==> src/rtl/pair_debouncer.sv <==
// Two-channel debouncer: 2-flop synchronizer, stability counter and rise pulses per channel.
// Define PAIR_DEBOUNCER_GLITCH_CNT_EN to add the saturating aborted-transition counter.
module pair_debouncer #(
   parameter int unsigned STABLE_CYCLES = 4,
   parameter int unsigned CNT_W         = 4
) (
   input  logic       clk,
   input  logic       rst,
   input  logic       en,
   input  logic       a_raw,
   input  logic       b_raw,
`ifdef PAIR_DEBOUNCER_GLITCH_CNT_EN
   input  logic       glitch_clr,
   output logic [7:0] glitch_cnt,
`endif
   output logic       a_out,
   output logic       b_out,
   output logic       a_rise,
   output logic       b_rise,
   output logic       both_rise
);

   localparam logic [CNT_W-1:0] LastCnt = CNT_W'(STABLE_CYCLES - 1);

   logic [1:0]       raw;
   logic [1:0]       s1_q, s2_q;
   logic [1:0]       out_q, out_d;
   logic [1:0]       rise_q;
   logic             both_q;
   logic [CNT_W-1:0] cnt_q [2];
   logic [CNT_W-1:0] cnt_d [2];

   assign raw = {b_raw, a_raw};

   // cnt==0 is the STABLE state; any nonzero count is PENDING.
   always_comb begin
      for (int i = 0; i < 2; i++) begin
         cnt_d[i] = '0;
         out_d[i] = out_q[i];
         if (en && (s2_q[i] != out_q[i])) begin
            if (cnt_q[i] == LastCnt) begin
               out_d[i] = s2_q[i];
            end else begin
               cnt_d[i] = cnt_q[i] + 1'b1;
            end
         end
      end
   end

   always_ff @(posedge clk or posedge rst) begin
      if (rst) begin
         s1_q     <= '0;
         s2_q     <= '0;
         out_q    <= '0;
         rise_q   <= '0;
         both_q   <= 1'b0;
         cnt_q[0] <= '0;
         cnt_q[1] <= '0;
      end else begin
         s1_q     <= raw;
         s2_q     <= s1_q;
         out_q    <= out_d;
         rise_q   <= out_d & ~out_q;
         both_q   <= (&out_d) & ~(&out_q);
         cnt_q[0] <= cnt_d[0];
         cnt_q[1] <= cnt_d[1];
      end
   end

   assign a_out     = out_q[0];
   assign b_out     = out_q[1];
   assign a_rise    = rise_q[0];
   assign b_rise    = rise_q[1];
   assign both_rise = both_q;

`ifdef PAIR_DEBOUNCER_GLITCH_CNT_EN
   logic [1:0] abort;
   logic [8:0] glitch_sum;
   logic [7:0] glitch_q, glitch_d;

   // A disable-induced drop back to cnt==0 is not an abort.
   always_comb begin
      for (int i = 0; i < 2; i++) begin
         abort[i] = en && (s2_q[i] == out_q[i]) && (cnt_q[i] != '0);
      end
      glitch_sum = {1'b0, glitch_q} + 9'(abort[0]) + 9'(abort[1]);
      if (glitch_clr) begin
         glitch_d = '0;
      end else if (glitch_sum > 9'd255) begin
         glitch_d = 8'hff;
      end else begin
         glitch_d = glitch_sum[7:0];
      end
   end

   always_ff @(posedge clk or posedge rst) begin
      if (rst) begin
         glitch_q <= '0;
      end else begin
         glitch_q <= glitch_d;
      end
   end

   assign glitch_cnt = glitch_q;
`endif

endmodule

==> config.mk <==
export PLATFORM = asap7
export DESIGN_NAME = pair_debouncer
export DESIGN_NICKNAME = d
export VERILOG_FILES = /design/src/rtl/pair_debouncer.sv
export SDC_FILE = /design/constraint.sdc
export NUM_CORES = 1
export LEC_CHECK = 0
export BUFFER_PORTS_ARGS = -buffer_cell BUFx2_ASAP7_75t_R
export CAP_MARGIN = 20
export CORE_UTILIZATION = 35
export CORNER = TC
export DETAILED_ROUTE_END_ITERATION = 12
export GPL_ROUTABILITY_DRIVEN = 0
export GPL_TIMING_DRIVEN = 0
export PLACE_DENSITY = 0.53
export SYNTH_ARGS = -nofsm -noshare
export SYNTH_HDL_FRONTEND = slang
export SYNTH_SLANG_ARGS = --single-unit
==> constraint.sdc <==
# times in ps, capacitances in fF
create_clock -name clk -period 330 [get_ports clk]
set_input_delay 33 -clock clk [delete_from_list [all_inputs] [get_ports clk]]
set_output_delay 33 -clock clk [all_outputs]
set_load 2 [all_outputs]
==> results of run 1 <==
stage by stage:
step | cell area (sq um) | util (%) | cells
floorplan | 11.6 | - | 85
detailed placement | 13.4 | 45.2 | 134
global placement | 13.4 | 45.2 | 134
CTS | 13.9 | 46.7 | 140
global route | 14.0 | 47.2 | 142
finish | 14.0 | 47.2 | 142
worst max-delay path, stage by stage (launching register included):
cell         delay, ps
DFFASRHQNx1         77
NOR2x1              32
AND4x2              42
OA211x2             27
AO21x2              16
routing by layer:
layer,up-vias,part of all wire [%]
M7,-,0
M6,0,0
M5,0,2.1
M4,5,6.9
M3,18,51
M2,361,39
M1,267,-
kinds of logic (layout without fill, tap and decap cells):
| group | count (synthesis) | after routing | synth area share (%) |
|---|---|---|---|
| AO/OA/AOI/OAI | 11 | 11 | 10.5 |
| AND/OR/NAND/NOR | 23 | 23 | 19.0 |
| XOR/XNOR | 4 | 4 | 5.87 |
| other | 1 | 17 | 0.401 |
| buffers and inverters | 13 | 30 | 5.21 |
| flip-flops | 17 | 17 | 59.0 |
path summary, 6_finish.rpt:
path | from | endpoint | slack [ps]
setup reg to reg | cnt_q[0]$_DFF_PP0_ | both_rise$_DFF_PP0_ | 120
setup / recovery | cnt_q[0]$_DFF_PP0_ | both_rise$_DFF_PP0_ | 120
hold reg to reg | s1_q[0]$_DFF_PP0_ | s2_q[0]$_DFF_PP0_ | 43
max in group asynchronous | rst | rise_q[1]$_DFF_PP0_ | 286
min in group asynchronous | rst | s1_q[1]$_DFF_PP0_ | 16
hold / removal | en | cnt_q[1]$_DFF_PP0_ | 13
synth_stat cells (all sizes together):
master     instances  share of area (%)
XOR2               4                5.9
NOR2               2                1.6
AND3              10                8.1
INV               13                5.2
AOI21              1                1.1
NAND2              3                2.4
OA211              1                1.1
DFFASRHQN         17                 59
OR2                1               0.80
AND2               5                4.0
OA21               6                5.6
OR4                1               0.93
TIEHI              1               0.40
OAI21              1                1.1
AND4               1                1.1
AO21               2                1.7
cell type report:
cell class	count	area [sq um]	area share, %
clock buffer	4	0.292	2.08
inverter	13	0.569	4.05
multi-input combinational	38	3.86	27.5
sequential	17	6.44	45.9
tap	40	1.17	8.32
tie	17	0.744	5.30
timing repair buffer	13	0.948	6.76
sequential cells by signal, indices dropped and copies added, names as in the netlist:
name       flops
cnt_q          8
out_q          2
rise_q         2
s1_q           2
s2_q           2
both_rise      1
report_power, final:
part           total (W)  internal [W]  leakage [nW]  switching (W)
Clock          0.0000301     0.0000124         0.273      0.0000177
Sequential     0.0000577     0.0000505          2.63     0.00000719
Combinational  0.0000351     0.0000194          5.73      0.0000157
Total           0.000123     0.0000823          8.63      0.0000406
==> results.json, run 1 <==
{
  "layout_worst_path_cycle_share_pct": 63.7,
  "hold_path.class": "in -> reg",
  "slew_violations": 0,
  "cts-hold-fix-buffers": 2,
  "viasPerCell": 4.58,
  "required_ps": 357,
  "h-tree-depth": 1,
  "crit_type": "reg -> reg",
  "track_usage_pct": 3.53,
  "grt_remaining_overflow": 0,
  "fin_tns_setup_ps": 0,
  "avgSynthCellArea_sq_um": 0.158,
  "min_period_ps": 210,
  "dpl.hpwl_um": 114,
  "cts_buffers": 3,
  "postCtsSetupBuffers": 0,
  "nNetsFinal": 108,
  "wl_m2_um": 56,
  "start_kind": "register",
  "layout_setup_ws_ps": 120,
  "grt_max_degree": 18,
  "whs_ps": 13.2,
  "tightest_slew_ps": 135,
  "m3_length_um": 73,
  "grt_pass1_vias": 692,
  "coreArea_sq_um": 29.7,
  "globalRoute.busiestLayer": "M3",
  "yosysWarnings": 1,
  "worstPathArrival_ps": 237,
  "wl_um": 144,
  "endpoint_kind": "register",
  "hold_viol": 0,
  "die_area_sq_um": 57.5,
  "cap_violations": 0,
  "die_y_um": 7.59,
  "use_m4_pct": 1.92,
  "relSlewSlack_pct": 57.8,
  "rows": 20,
  "clk_pin_slew_worst_paths_ps": 28,
  "setup_viol_count_final": 0,
  "dr_wl_m4_um": 10,
  "holdPathStages": 2,
  "leakage_nw": 8.63,
  "use_m3_pct": 7.22,
  "p_total_w": 0.000123,
  "rsz0062_at_grt": "no",
  "dp_slack_ps": 126,
  "fillers": 171,
  "initial_utilization_pct": 36.7,
  "grt_pass1_wl_um": 263,
  "power_density_nw_per_um2": 8760,
  "syn-cell-area_sq_um": 10.9,
  "drive_gt1_share_pct": 36.3,
  "fp.dieW_um": 7.59,
  "drt_iter0_drc": 34,
  "clockBufferDepth": 2,
  "status": "finished, final reports clean",
  "postRouteAntennaNets": 0,
  "ys_seq_area_share_pct": 59.0,
  "via_count": 651,
  "antennaDiodeCount": 0,
  "ios": 10,
  "syn2layout_area_growth_pct": 28.4,
  "layout_common_cells": "DFFASRHQNx1 (17), TIEHIx1 (17), BUFx2 (17)",
  "dr.pass1.iters": 2,
  "post_cts_resized": 0,
  "clkLatencyLatePin_ps": 43,
  "drc": 0,
  "m2_usage_pct": 6.83,
  "synth.distinct_cells": 18,
  "netlist_instances": 69,
  "wl_per_cell_um": 1.01,
  "critPathMaxFanout": 5,
  "fmax_mhz": 4760,
  "fin_skew_ps": 3.47,
  "ys_ff_latch": 17,
  "cts-root-buf": "BUFx2",
  "cts_tree": "built",
  "portBuffers": 9,
  "max-vdd-ir-drop_uv": 3230,
  "worstRegToRegCells": 4,
  "cts.sinks": 17
}
No activity file was read; power rests on OpenSTA's default activity.
==> run 2: changes to the inputs <==
- clock period: 330 -> 200 ps (I/O delays scaled with it)
==> results.json, run 2 (synthesis gave the netlist of run 1 again) <==
{
  "layout_worst_path_cycle_share_pct": 97.6,
  "crit_type": "reg -> reg",
  "cap_violations": 0,
  "cts-root-buf": "BUFx2",
  "viasPerCell": 4.59,
  "sw_frac_of_total_pct": 32.4,
  "p_total_w": 0.000215,
  "final_cells": 154,
  "track_usage_pct": 3.73,
  "cts_buffers": 3,
  "relSlewSlack_pct": 57.3,
  "portBuffers": 9,
  "max-vdd-ir-drop_uv": 5550,
  "grt_max_degree": 18,
  "layout_common_cells": "BUFx2 (18), DFFASRHQNx1 (17), TIEHIx1 (17)",
  "endpoint_kind": "register",
  "required_ps": 227,
  "worstPathArrival_ps": 223,
  "hold_viol": 0,
  "grt_remaining_overflow": 0,
  "grt_pass1_wl_um": 281,
  "start_kind": "register",
  "critPathMaxFanout": 3,
  "dpl.hpwl_um": 114,
  "power_density_nw_per_um2": 14300,
  "clkLatencyLatePin_ps": 43,
  "combPwrFrac_pct": 33.8,
  "critPathMaxStageDelay_ps": 65,
  "wl_per_cell_um": 0.994,
  "setup_viol_count_final": 0,
  "clockBufferDepth": 2,
  "placed_cell_area_sq_um": 13.4,
  "status": "finished, final reports clean",
  "cts.sinks": 17,
  "tightest_slew_ps": 137,
  "grt_pass1_vias": 741,
  "min_period_ps": 195,
  "syn2layout_area_growth_pct": 37.9,
  "dr.pass1.iters": 2,
  "fillers": 174,
  "antennaDiodeCount": 0,
  "rows": 20,
  "regMostFlops": "cnt_q",
  "fmax_mhz": 5120,
  "h-tree-depth": 1,
  "leakage_nw": 10.6,
  "layout.cells.most_common": "BUFx2",
  "dp_slack_ps": -3.80,
  "postLayoutCellArea_sq_um": 15.1,
  "path_cells": "AND3x2 > AND4x2 > OA211x2 > AO21x2",
  "drive_gt1_share_pct": 43.0,
  "layout_setup_ws_ps": 4.74,
  "fin_skew_ps": 3.49,
  "clkPwrFrac_pct": 23.2,
  "hold_path.class": "in -> async",
  "clk_pin_slew_worst_paths_ps": 28,
  "drt_iter0_drc": 21,
  "largest_register_ffs": 8,
  "slew_violations": 0,
  "wl_um": 153,
  "p_int_w": 0.000145,
  "postRouteAntennaNets": 0,
  "slowest_stage": "DFFASRHQNx1",
  "nNetsFinal": 120,
  "initial_utilization_pct": 36.7,
  "die_area_sq_um": 57.5,
  "switching_power_w": 0.0000697,
  "ios": 10,
  "fp.dieW_um": 7.59,
  "drc": 0,
  "coreArea_sq_um": 29.7,
  "die_y_um": 7.59,
  "place_inst": 134,
  "via_count": 707,
  "cts_tree": "built",
  "seq_power_share_pct": 43.0
}
==> run 2: worst paths after layout <==
path / from / to / slack, ps / depth (start not counted)
setup reg to reg: cnt_q[3]$_DFF_PP0_ / both_rise$_DFF_PP0_ / 5 / 4
hold / removal: rst / s1_q[1]$_DFF_PP0_ / 3 / 2
max in group asynchronous: rst / rise_q[1]$_DFF_PP0_ / 168 / 2
hold reg to reg: s1_q[0]$_DFF_PP0_ / s2_q[0]$_DFF_PP0_ / 43 / 1
setup / recovery: cnt_q[3]$_DFF_PP0_ / both_rise$_DFF_PP0_ / 5 / 4
min in group clk: a_raw / s1_q[0]$_DFF_PP0_ / 6 / 3
==> run 2: area by class of cell <==
class / count / area (sq um) / area share [%]
flip-flops and latches: 17 / 6.44 / 42.8
multi-input cells: 38 / 3.86 / 25.7
repair buffers: 25 / 1.98 / 13.2
well taps: 40 / 1.17 / 7.74
tie cells: 17 / 0.744 / 4.94
inverters: 13 / 0.569 / 3.78
clock buffers: 4 / 0.292 / 1.94
==> run 2: critical path, delay by kind of cell (launching register included) <==
kind	cells	cell delay [ps]
compound gates	2	43
flops	1	65
simple gates	2	70
==> run 2: repair_timing <==
action | in CTS | in global routing
pin swaps | 0 | 3
setup buffers | 5 | 6
gates resized for setup | 0 | 0
hold buffers | 5 | 0
endpoints found under the setup margin | 1 | 1
endpoints found under the hold margin | 5 | 0
==> run 2: power groups by stage <==
stage | Combinational (W) | Clock [W] | Sequential, W
6_report | 0.0000726 | 0.0000499 | 0.0000924
5_1_grt | 0.0000760 | 0.0000550 | 0.0000931
4_1_cts | 0.0000672 | 0.0000515 | 0.0000928
3_5_place_dp | 0.0000568 | 0 | 0.0000976
3_3_place_gp | 0.0000564 | 0 | 0.0000974
2_1_floorplan | 0.0000463 | 0 | 0.0000962
==> run 2: stage by stage <==
stage | utilization [%] | hold slack, ps | setup TNS (ps)
after floorplan | - | 9.62 | 0
after global placement | 45.2 | 25.4 | -2.12
after detailed placement | 45.2 | 25.5 | -3.80
after CTS | 48.9 | 4.52 | 0
after global routing | 50.6 | 3.16 | -0.0538
final | 50.6 | 3.12 | 0
==> run 2: per-layer routing <==
metal | wire length, um | track usage, % | vias up
M3 | 78 | 7.65 | 18
M4 | 11 | 1.85 | 5
M2 | 59 | 7.29 | 393
M7 | 0 | 0 | -
M6 | 0 | 0 | 0
M5 | 3 | 1.53 | 0
M1 | - | - | 291
==> run 3: changes to the inputs <==
- BUFFER_PORTS_ARGS: -buffer_cell BUFx2_ASAP7_75t_R -> unset
- DONT_BUFFER_PORTS: unset -> 1
- PLACE_DENSITY: 0.53 -> 0.5
==> results.json, run 3 (synthesis gave the netlist of run 1 again) <==
{
  "hold_path.class": "in -> async",
  "layout_common_cells": "DFFASRHQNx1 (17), TIEHIx1 (17), INVx1 (13), BUFx2 (13)",
  "grt_pass1_vias": 669,
  "start_kind": "register",
  "required_ps": 232,
  "grt_remaining_overflow": 0,
  "cts_tree": "built",
  "drc": 0,
  "p_int_w": 0.000156,
  "worstPathArrival_ps": 228,
  "dpl.hpwl_um": 113,
  "via_count": 693,
  "fin_skew_ps": 3.44,
  "antennaDiodeCount": 0,
  "clkPwrFrac_pct": 30.3,
  "coreArea_sq_um": 29.7,
  "worstRegToRegCells": 4,
  "slew_violations": 0,
  "critPathMaxFanout": 3,
  "combPwrFrac_pct": 29.1,
  "drive_gt1_share_pct": 39.8,
  "post_cts_resized": 0,
  "wl_um": 163,
  "final_cells": 148,
  "slowest_stage": "DFFASRHQNx1",
  "critPathBufInv": 0,
  "regMostFlops": "cnt_q",
  "wl_per_cell_um": 1.10,
  "nNetsFinal": 114,
  "rows": 20,
  "cap_violations": 0,
  "drt_iter0_drc": 13,
  "critPathMaxStageDelay_ps": 69,
  "track_usage_pct": 3.84,
  "relSlewSlack_pct": 57.2,
  "viasPerCell": 4.68,
  "power_density_nw_per_um2": 15400,
  "die_area_sq_um": 57.5,
  "tightest_slew_ps": 137,
  "cts.sinks": 17,
  "clk_pin_slew_worst_paths_ps": 31,
  "placed_cell_area_sq_um": 12.8,
  "initial_utilization_pct": 36.7,
  "r2r_slack_ps": 4,
  "status": "finished, final reports clean",
  "cts-root-buf": "BUFx2",
  "dp_slack_ps": -4.04,
  "largest_register_ffs": 8,
  "leakage_nw": 10.1,
  "r2r_end": "both_rise$_DFF_PP0_",
  "max-vdd-ir-drop_uv": 7290,
  "clockBufferDepth": 2,
  "setup_viol_count_final": 0,
  "postRouteAntennaNets": 0,
  "final_util_pct": 49.5,
  "fin_tns_setup_ps": 0,
  "clkLatencyLatePin_ps": 45,
  "die_y_um": 7.59,
  "seq_power_share_pct": 40.5,
  "layout_setup_ws_ps": 4.10,
  "crit_type": "reg -> reg",
  "portBuffers": 0,
  "critical_path.top_delay_family": "simple AND/OR/NAND/NOR gates",
  "rsz0062_at_grt": "no",
  "h-tree-depth": 1,
  "hold_viol": 0,
  "cts_buffers": 3,
  "grt_pass1_wl_um": 286,
  "switching_power_w": 0.0000713,
  "grt_max_degree": 18,
  "syn2layout_area_growth_pct": 34.9,
  "endpoint_kind": "register",
  "postLayoutCellArea_sq_um": 14.7,
  "layout_worst_path_cycle_share_pct": 97.9,
  "ios": 10,
  "path_cells": "AND3x2 > AND4x2 > OA211x2 > AO21x2",
  "sw_frac_of_total_pct": 31.4,
  "reg2reg_from": "cnt_q[3]$_DFF_PP0_",
  "dr.pass1.iters": 2,
  "fmax_mhz": 5100,
  "fp.dieW_um": 7.59,
  "min_period_ps": 196,
  "place_inst": 125
}
run 3: layout make-up:
type                            instances  area [sq um]
Timing Repair Buffer                   19          1.52
Inverter                               13         0.569
Sequential cell                        17          6.44
Fill cell                             164          15.0
Multi-Input combinational cell         38          3.86
Tap cell                               40          1.17
Clock buffer                            4         0.423
Tie cell                               17         0.744
run 3: routing by layer:
layer | up-vias | track usage (%) | part of all wire, % | wire [um]
M7 | - | 0 | 0 | 0
M3 | 16 | 7.49 | 48 | 79
M2 | 394 | 8.58 | 43 | 70
M5 | 0 | 1.16 | 1.8 | 3
M6 | 0 | 0 | 0 | 0
M1 | 279 | - | - | -
M4 | 4 | 1.64 | 5.5 | 9
run 3: repair_timing:
action	CTS	global route
endpoints found under the hold margin	28	0
hold buffers	10	0
gates cloned	0	0
endpoints found under the setup margin	1	1
pin swaps	1	3
setup buffers	6	3
run 3: worst reg2reg max path: stages, from the launching register on:
cell         delay (ps)
DFFASRHQNx1          69
AND3x2               37
AND4x2               35
OA211x2              27
AO21x2               16
run 3: power by group through the flow:
stage,Combinational (W),Sequential [W],Clock (W)
2_1_floorplan,0.0000463,0.0000962,0
3_3_place_gp,0.0000500,0.0000973,0
3_5_place_dp,0.0000500,0.0000976,0
4_1_cts,0.0000657,0.0000922,0.0000700
5_1_grt,0.0000698,0.0000928,0.0000724
6_report,0.0000662,0.0000921,0.0000689
run 3: how the worst max path moves through the flow:
| stage | from | endpoint | depth (start not counted) |
|---|---|---|---|
| detailed placement | cnt_q[0]$_DFF_PP0_ | both_rise$_DFF_PP0_ | 4 |
| CTS | cnt_q[3]$_DFF_PP0_ | both_rise$_DFF_PP0_ | 4 |
| floorplan | cnt_q[0]$_DFF_PP0_ | both_rise$_DFF_PP0_ | 4 |
| global placement | cnt_q[0]$_DFF_PP0_ | both_rise$_DFF_PP0_ | 4 |
| global route | cnt_q[5]$_DFF_PP0_ | both_rise$_DFF_PP0_ | 4 |
| finish | cnt_q[3]$_DFF_PP0_ | both_rise$_DFF_PP0_ | 4 |
run 3: per-stage QoR:
stage / hold slack [ps] / total power (W)
global placement: 9.67 / 0.000147
CTS: 3.04 / 0.000228
floorplan: 9.62 / 0.000143
detailed placement: 9.67 / 0.000148
finish: 1.61 / 0.000227
global route: 2.49 / 0.000235
